===== src/rtl/alu_arbiter.sv =====
// Shares one combinational ALU among NREQ requesters (IDLE/ISSUE/RESP).
// Ports: CLK, RST (sync, active-high); req/req_op/req_a/req_b per requester;
//   done/gnt one-hot; res_out/res_neg/res_ovf/res_zero registered result;
//   busy; alu_op/alu_a/alu_b to the ALU; alu_out/alu_neg/alu_ovf/alu_zero back.
// Build option: define ALU_ARB_RR_EN for round-robin, else fixed priority.

package alu_arbiter_pkg;
  typedef logic [31:0] word_t;
  typedef logic [3:0]  aluop_t;
  localparam aluop_t ALU_ADD = 4'd0;
  localparam aluop_t ALU_SUB = 4'd1;
  localparam aluop_t ALU_AND = 4'd2;
  localparam aluop_t ALU_OR  = 4'd3;
endpackage

module alu_arbiter
  import alu_arbiter_pkg::*;
#(
  parameter int NREQ = 2
) (
  input  logic                 CLK,
  input  logic                 RST,
  input  logic [NREQ-1:0]      req,
  input  aluop_t [NREQ-1:0]    req_op,
  input  word_t [NREQ-1:0]     req_a,
  input  word_t [NREQ-1:0]     req_b,
  output logic [NREQ-1:0]      done,
  output logic [NREQ-1:0]      gnt,
  output word_t                res_out,
  output logic                 res_neg,
  output logic                 res_ovf,
  output logic                 res_zero,
  output logic                 busy,
  output aluop_t               alu_op,
  output word_t                alu_a,
  output word_t                alu_b,
  input  word_t                alu_out,
  input  logic                 alu_neg,
  input  logic                 alu_ovf,
  input  logic                 alu_zero
);

  localparam int PW = (NREQ > 2) ? 2 : 1;

  typedef enum logic [1:0] {
    IDLE  = 2'd0,
    ISSUE = 2'd1,
    RESP  = 2'd2
  } state_t;

  state_t        state;
  state_t        state_nx;
  logic [PW-1:0] win;
  logic          any;
  aluop_t        op_q;
  word_t         a_q;
  word_t         b_q;

  assign any = |req;

`ifdef ALU_ARB_RR_EN
  logic [PW-1:0] ptr;
  logic [PW-1:0] cand;
  logic          hit;

  // Search starts one past the last winner and wraps.
  always_comb begin
    win  = '0;
    cand = '0;
    hit  = 1'b0;
    for (int k = 1; k <= NREQ; k++) begin
      cand = PW'((int'(ptr) + k) % NREQ);
      if (!hit && req[cand]) begin
        win = cand;
        hit = 1'b1;
      end
    end
  end

  always_ff @(posedge CLK) begin
    if (RST)
      ptr <= PW'(NREQ - 1);
    else if (state == IDLE && any)
      ptr <= win;
  end
`else
  // Descending scan so the lowest index wins.
  always_comb begin
    win = '0;
    for (int k = NREQ - 1; k >= 0; k--) begin
      if (req[k])
        win = PW'(k);
    end
  end
`endif

  always_ff @(posedge CLK) begin
    if (RST)
      state <= IDLE;
    else
      state <= state_nx;
  end

  always_comb begin
    state_nx = state;
    unique case (state)
      IDLE:    if (any) state_nx = ISSUE;
      ISSUE:   state_nx = RESP;
      RESP:    state_nx = IDLE;
      default: state_nx = IDLE;
    endcase
  end

  always_ff @(posedge CLK) begin
    if (RST) begin
      gnt      <= '0;
      op_q     <= '0;
      a_q      <= '0;
      b_q      <= '0;
      res_out  <= '0;
      res_neg  <= 1'b0;
      res_ovf  <= 1'b0;
      res_zero <= 1'b0;
    end else begin
      unique case (state)
        IDLE: begin
          if (any) begin
            gnt  <= NREQ'(1) << win;
            op_q <= req_op[win];
            a_q  <= req_a[win];
            b_q  <= req_b[win];
          end
        end
        ISSUE: begin
          res_out  <= alu_out;
          res_neg  <= alu_neg;
          res_ovf  <= alu_ovf;
          res_zero <= alu_zero;
        end
        RESP:    gnt <= '0;
        default: gnt <= '0;
      endcase
    end
  end

  always_comb begin
    busy   = (state != IDLE);
    done   = (state == RESP) ? gnt : '0;
    alu_op = op_q;
    alu_a  = a_q;
    alu_b  = b_q;
  end

endmodule


===== config.mk =====
export PLATFORM = asap7
export DESIGN_NAME = alu_arbiter
export DESIGN_NICKNAME = d
export VERILOG_FILES = /design/src/rtl/alu_arbiter.sv
export SDC_FILE = /design/constraint.sdc
export NUM_CORES = 1
export LEC_CHECK = 0
export BUFFER_PORTS_ARGS = -buffer_cell BUFx2_ASAP7_75t_R
export CORE_UTILIZATION = 50
export CORNER = WC
export CTS_CLUSTER_DIAMETER = 40
export DETAILED_ROUTE_END_ITERATION = 16
export GPL_ROUTABILITY_DRIVEN = 0
export PLACE_DENSITY = 0.84
export SETUP_SLACK_MARGIN = 50.0
export SLEW_MARGIN = 5
export SYNTH_ARGS = -nofsm -noshare
export SYNTH_HDL_FRONTEND = slang
export SYNTH_SLANG_ARGS = --single-unit
export TNS_END_PERCENT = 100

===== constraint.sdc =====
# times in ps, capacitances in fF
create_clock -name CLK -period 390 [get_ports CLK]
set_input_delay 19.5 -clock CLK [delete_from_list [all_inputs] [get_ports CLK]]
set_output_delay 19.5 -clock CLK [all_outputs]
set_load 1 [all_outputs]

Word-level counts from Yosys, hierarchy flattened
Cells that the tools add are included.
- order comparisons: 1
- shift operators: 1
- mux-type cells: 13
- reduce and logical (&&, ||, !) cells: 5
- bitwise logic cells: 1
- equal/unequal tests: 3
- operator list (cell ; count):
    $mux 32 ; 4
    $mux 4 ; 2
    $pmux 2 s2 ; 2
    $mux 2 ; 3
    $reduce_and 2->1 ; 2
    $eq 2x1->1 const B ; 1
    $eq 2x2->1 const B ; 1
    $logic_not 2->1 ; 1
    $lt 1x2->1 const B ; 1
    $mux 1 ; 2
    $ne 2x2->1 const B ; 1
    $reduce_bool 2->1 ; 1
    $reduce_or 2->1 ; 1
    $shl 1x1->2 const A ; 1
    $not 1->1 ; 1
- output and inout bits: 108
- flip-flop bits (word level): 107
- word-level logic and storage cells: 33

Depth between registers and ports, before layout
Gate-level depths: netlist of the first run.
- word-level depth: 5
- mapped depth: 7

Worst setup path after synthesis of the first run
OpenSTA, ideal clock, no wires.
- path kind: register -> register
- start: reg state[0]
- end: reg a_q[25] (netlist: alu_a[25])
- cell stages (with the launch flop): 7
- period minus slack after synthesis: 341.3 ps
- data arrival time: 331.4 ps
- path slack: 48.7 ps
- path through: DFFHQNx1 OA211x2 BUFx6f BUFx12f BUFx12f OA21x2 OA31x2
- word-level cells in the longest chain between the ends: 2
- RTL lines (item ; line ; text):
    from (decl) ; 51 ; state_t state;
    from (signal assigned) ; 101 ; state <= state_nx;
    $logic_not 2->1 ; 125 ; unique case (state)
    $reduce_and 2->1 (no source line) ; - ;
    to (signal assigned) ; 130 ; a_q <= req_a[win];
    to (decl) ; 56 ; word_t a_q;
No other way between the ends.
A chain may end at the register's enable or synchronous reset.

Final worst setup path of the first run
- start: reg state[0]
- end: reg a_q[18] (netlist: alu_a[18])
Same word-level chain as after synthesis.

==> results of run 1 <==
cells in the mapped netlist, drive strengths merged:
library cell	count
DFFHQN	107
OA21	136
AO21	3
AOI211	1
OR3	35
INV	110
NAND2	2
BUF	103
AND4	1
AND3	71
OA31	68
OA211	36
AND2	2
through the flow:
step / total power (W) / area (um^2) / worst slack, ps / std cells
3_5_place_dp: 0.000513 / 105 / 36.2 / 968
3_3_place_gp: 0.000511 / 105 / 41.8 / 968
2_1_floorplan: 0.000461 / 87.5 / 50.7 / 675
4_1_cts: 0.000690 / 122 / 38.1 / 1189
6_report: 0.000705 / 126 / 35.7 / 1244
5_1_grt: 0.000723 / 126 / 29.4 / 1244
area by class of cell:
class	count	area (um^2)
clock buffer	14	1.87
clock inverter	2	0.146
fill	666	44.4
inverter	110	4.94
multi-input combinational	355	43.2
sequential	107	31.2
tap	96	2.80
timing repair buffer	560	42.2
cells in the final DEF (no fill, tap or decap), types with 3 or more instances in the layout:
cell	synthesis	layout
OA31x2_ASAP7_75t_R	68	68
DFFHQNx1_ASAP7_75t_R	107	106
OA21x2_ASAP7_75t_R	136	136
OR3x1_ASAP7_75t_R	35	35
BUFx6f_ASAP7_75t_R	6	3
BUFx12f_ASAP7_75t_R	2	4
BUFx4_ASAP7_75t_R	0	10
BUFx2_ASAP7_75t_R	92	538
OA211x2_ASAP7_75t_R	36	36
INVx1_ASAP7_75t_R	109	106
AND3x1_ASAP7_75t_R	71	71
INVx3_ASAP7_75t_R	0	5
BUFx3_ASAP7_75t_R	3	13
flip-flops by register name, summed over array words and instances (netlist names):
register / flops
res_ovf: 1
res_zero: 1
state: 2
alu_b: 32
alu_a: 32
gnt: 2
res_out: 32
alu_op: 4
res_neg: 1
kinds of logic (layout without fill, tap and decap cells):
group | Yosys count | after routing
compound gates | 244 | 244
buf+inv | 213 | 686
simple gates | 111 | 111
flops | 107 | 107
worst max-delay path: stages, from the launching register on:
cell and delay [ps]:
DFFHQNx2_ASAP7_75t_R 121, OA211x2_ASAP7_75t_R 95, BUFx6f_ASAP7_75t_R 48, OA21x2_ASAP7_75t_R 44
OA31x2_ASAP7_75t_R 41
per-layer routing:
metal | track usage (%) | up-vias | routed length (um)
M7 | 0 | - | 0
M6 | 0 | 0 | 0
M5 | 6.93 | 2 | 227
M4 | 5.15 | 190 | 424
M3 | 26.3 | 781 | 1280
M2 | 27.8 | 4359 | 840
M1 | - | 3208 | -
what timing repair did:
action,4_1_cts,5_1_grt
hold buffers,199,53
pin swaps,1,2
setup buffers,6,1
cloned,0,1
endpoints found under the hold margin,105,40
setup endpoints to repair,62,105
gates resized for setup,16,6
path summary, 6_finish.rpt:
kind                                   to  slack (ps)  cells past startpoint
worst max-delay path            alu_a[18]          36                      4
worst min-delay path             alu_a[3]           5                      4
worst max register to register  alu_a[18]          36                      4
worst min register to register    res_neg         114                      2
power by group through the flow:
stage	Sequential, W	Clock, W	Combinational, W
after floorplan	0.000310	0	0.000151
after CTS	0.000300	0.000156	0.000234
final	0.000301	0.000156	0.000249
after global routing	0.000302	0.000163	0.000258
after global placement	0.000311	0	0.000201
after detailed placement	0.000311	0	0.000202
==> metrics, run 1 <==
cells after synthesis roughly 680; number of H-tree branching levels 3; CP required ~500 ps; total nets after synthesis 850; Detailed Routing Iterations Pass 1 4; antenna diode count 0; fraction of final layout cells sized beyond drive strength 1 a little under three quarters; std cell rows 48; maximum vdd ir drop 0.00275 V; kind of launch point of the worst setup path flop; count of boundary I/O pins about 280; mean area per synthesized cell around 0.13 um^2; Internal Power 0.000506 W; Bufs on Longest Clock Path 2; utilization after layout between 70% and 80%; TritonCTS clock tree done; total number of clock tree sinks around 110; Total GRT Usage 13.5%; fraction of the mapped netlist area in compound gates 38.2%; wire length of the first global-routing pass 3990 um; peak clock frequency supported by timing 2.82 GHz; number of warning messages in the yosys log 1; Final Hold Viols 0; largest net degree at the start of global routing 69; Routed Wire Length 2780 um; clock-pin transition on the worst setup and hold timing paths about 46 ps; via count of the first global-routing pass 8027; actual transition at the worst max-transition pin 287 ps; total number of nets in the final design 1318; dominant combinational cell family by area after synthesis compound AO/OA/AOI/OAI gates; antenna violation net count after detailed routing 0; critical path fanouts, max 17; area leader, netlist DFFHQNx1_ASAP7_75t_R; detail-routed net length per standard cell 2.23 um; setup repair after global routing missed its margin yes; Worst-Skew Late Latency 95 ps; die span in y 15.2 um; part of the power in combinational logic 35.3%; DP Wirelength 1550 um; top cells by area, synth DFFHQNx1_ASAP7_75t_R 36%, OA31x2_ASAP7_75t_R 17%, OA21x2_ASAP7_75t_R 16%; Power per Cell Area about 5600 mW/mm^2; fraction of the mapped netlist area in adder cells 0%; net switching component of the power 0.000198 W; summed instance area of the synthesized netlist 87.5 um^2; Cell variety after synth 17; number of vias per cell after detailed routing 6.86; Setup crit start state[0]; die width 15.2 um; total negative slack 0 ps; power share of the sequential group 42.6%; clock buffers created by TritonCTS 9; origin of the critical flop-to-flop path state[0]; final period demand of the worst path 354 ps; leakage power of the design 1520 nW; Final Cycle Share 90.9%; Final Slew Violations 0; switching part of the total 28.1%; max-cap violation count 0; via count 8540; number of register bits inferred by synthesis between 100 and 150; critical path start-end classification reg -> reg; outcome finished clean; placeable core region 171 um^2; worst slew slack as a fraction of its limit between 10% and 20%; remaining global-route overflow 0; Port-buffer cells 282; worst min path class in -> reg; area of the die 232 um^2; Worst Path Arrival 450 ps; Setup crit end kind flop; Starting Density between 50% and 60%; master cell of the clock root buffer BUFx4_ASAP7_75t_R; # setup viols final 0; relative area change from synthesis to final layout 44.4%; share of the synthesized area in the top cell type 35.7%; Hold Path Origin req_a[3]; Layout Skew roughly 5.5 ps; share of synthesized area occupied by flip-flops and latches 35.7%; final worst hold slack 5.15 ps; clock network power share approximately 22%; xor-xnor portion of the synthesized cell area 0%; simple logic cell fraction of the synthesized area 11.1%; DRC errors left 0; DRT iter0 DRCs approximately 210
Power figures use the tool's default switching activity.
==> run 2: changes to the inputs <==
==> constraint.sdc (replaced) <==
# times in ps, capacitances in fF
create_clock -name CLK -period 380 [get_ports CLK]
set_input_delay 57 -clock CLK [delete_from_list [all_inputs] [get_ports CLK]]
set_output_delay 57 -clock CLK [all_outputs]
set_load 1 [all_outputs]
==> run 2 against run 1 <==
First-iteration DRC count decreased by 21%. Clock-buffer cell count increased by 1. Routed wire length decreased by 22%. Combinational power decreased by 14%. Critical path type unchanged. Largest power group unchanged. Worst setup slack got worse by 24 ps. Core utilization decreased by 10 points. Maximum frequency decreased by 3.8%.
==> metrics, run 2 (synthesis gave the netlist of run 1 again) <==
outcome finished clean; TritonCTS clock tree done; Internal Power just over 0.0005 W; via count of the first global-routing pass 6610; Routed Wire Length 2180 um; most common cell after layout, fill and taps aside BUFx2_ASAP7_75t_R; remaining global-route overflow 0; maximum vdd ir drop 0.00197 V; master cell of the clock root buffer BUFx4_ASAP7_75t_R; Power per Cell Area approximately 6400 mW/mm^2; die width between 15 and 20 um; Detailed Routing Iterations Pass 1 4; total number of clock tree sinks 107; total number of nets in the final design 1068; max-cap violation count 0; area of the die 232 um^2; kind of launch point of the worst setup path flop; largest net degree at the start of global routing 58; r2r worst-path depth 5; wire length of the first global-routing pass around 3300 um; setup repair after global routing missed its margin yes; Hold Path Origin req_a[10]; Hold Path Cell Cnt 3; number of inserted filler cells in the final layout 849; Worst Hold End alu_a[10]; Port-buffer cells 282; critical path fanouts, max 42; DRT iter0 DRCs 169; Total GRT Usage 11.0%; detail-routed net length per standard cell 2.19 um; clock buffers created by TritonCTS 9; Bufs on Longest Clock Path 2; Layout Skew 6.20 ps; M4 wire length 358 um; leakage power of the design 1290 nW; placement-stage cell area 104 um^2; actual transition at the worst max-transition pin 206 ps; number of H-tree branching levels 3; clock network power share 24.6%; antenna diode count 0; final period demand of the worst path 368 ps; std cell rows 48; final worst hold slack about 11 ps; CP required 474 ps; clock-pin transition on the worst setup and hold timing paths 49 ps; origin of the critical flop-to-flop path state[0]; worst min path class in -> reg; final instance area 108 um^2; M3 routed WL 887 um; # setup viols final 0; die span in y 15.2 um; worst slew slack as a fraction of its limit 35.7%; Setup crit end kind flop; internal reg-to-reg setup slack ~12 ps; net switching component of the power 0.000186 W; fraction of final layout cells sized beyond drive strength 1 64.0%; placeable core region 171 um^2; count of boundary I/O pins 283; Final Hold Viols 0; Worst-Skew Late Latency 95 ps; antenna violation net count after detailed routing 0; leading cell types in the layout, fill and taps excluded 291 x BUFx2_ASAP7_75t_R, 136 x OA21x2_ASAP7_75t_R, 106 x INVx1_ASAP7_75t_R, 106 x DFFHQNx1_ASAP7_75t_R, 71 x AND3x1_ASAP7_75t_R; Final Cycle Share 97.0%; switching part of the total 26.8%; total negative slack 0 ps; peak clock frequency supported by timing around 2.7 GHz; worst setup slack after placement 36.9 ps; Starting Density 51.2%; via count 7073; FF-to-FF End alu_b[0]; power share of the sequential group 44.4%; M2 routed wirelength after detailed routing 767 um; number of vias per cell after detailed routing 7.12; DP Wirelength 1550 um; DRC errors left 0; part of the power in combinational logic between 30 and 40%; critical path start-end classification reg -> reg; relative area change from synthesis to final layout 24.0%; worst setup margin 11.5 ps; Worst Path Arrival roughly 460 ps; Final Slew Violations 0
## run 2: area by class of cell
type	instances	area, um^2	area share [%]
clock buffer	15	2.16	1.99
clock inverter	1	0.0729	0.0672
inverter	110	4.91	4.53
multi-input combinational	355	43.3	39.9
sequential	107	31.2	28.8
tap	96	2.80	2.58
timing repair buffer	310	24.0	22.2
## run 2: layer usage
metal  GRT usage [%]  part of all wire [%]
M3              19.0                    41
M4              6.99                    16
M6                 0                  0.14
M2              23.8                    35
M5              5.08                   7.4
M7                 0                     0
## run 2: critical path, cell delays in order, from the launching register on
cell and delay, ps:
DFFHQNx2_ASAP7_75t_R 117, BUFx6f_ASAP7_75t_R 41, OA211x2_ASAP7_75t_R 64, BUFx12f_ASAP7_75t_R 40, OA21x2_ASAP7_75t_R 49, OA31x2_ASAP7_75t_R 40
## run 2: timing repair
| item | CTS | global route |
|---|---|---|
| cloned | 2 | 0 |
| pin swaps | 0 | 1 |
| setup buffers | 6 | 0 |
| setup endpoints to repair | 106 | 107 |
| hold buffers | 2 | 0 |
| gates resized for setup | 23 | 5 |
| endpoints found under the hold margin | 1 | 0 |
## run 2: worst max-delay path by stage
| stage | startpoint | to | slack [ps] | cells past startpoint |
|---|---|---|---|---|
| after floorplan | state[0] | alu_a[25] | 42 | 6 |
| after global placement | state[1] | alu_b[21] | 41 | 4 |
| after detailed placement | state[1] | alu_b[16] | 37 | 4 |
| after CTS | state[0] | done[0] | 15 | 3 |
| after global routing | state[0] | done[0] | 6 | 3 |
| final | state[0] | alu_b[0] | 12 | 5 |
## run 2: stage by stage
| step | util, % | cells | power, W |
|---|---|---|---|
| 3_5_place_dp | 61.2 | 968 | 0.000526 |
| 3_3_place_gp | 61.2 | 968 | 0.000524 |
| 6_report | 63.5 | 994 | 0.000694 |
| 2_1_floorplan | - | 675 | 0.000475 |
| 4_1_cts | 63.4 | 994 | 0.000695 |
| 5_1_grt | 63.5 | 994 | 0.000714 |
## run 2: power by group through the flow
stage / sequential (W) / combinational (W) / clock (W)
floorplan: 0.000319 / 0.000157 / 0
global placement: 0.000319 / 0.000205 / 0
detailed placement: 0.000319 / 0.000206 / 0
CTS: 0.000308 / 0.000214 / 0.000173
global route: 0.000310 / 0.000224 / 0.000180
finish: 0.000308 / 0.000215 / 0.000171
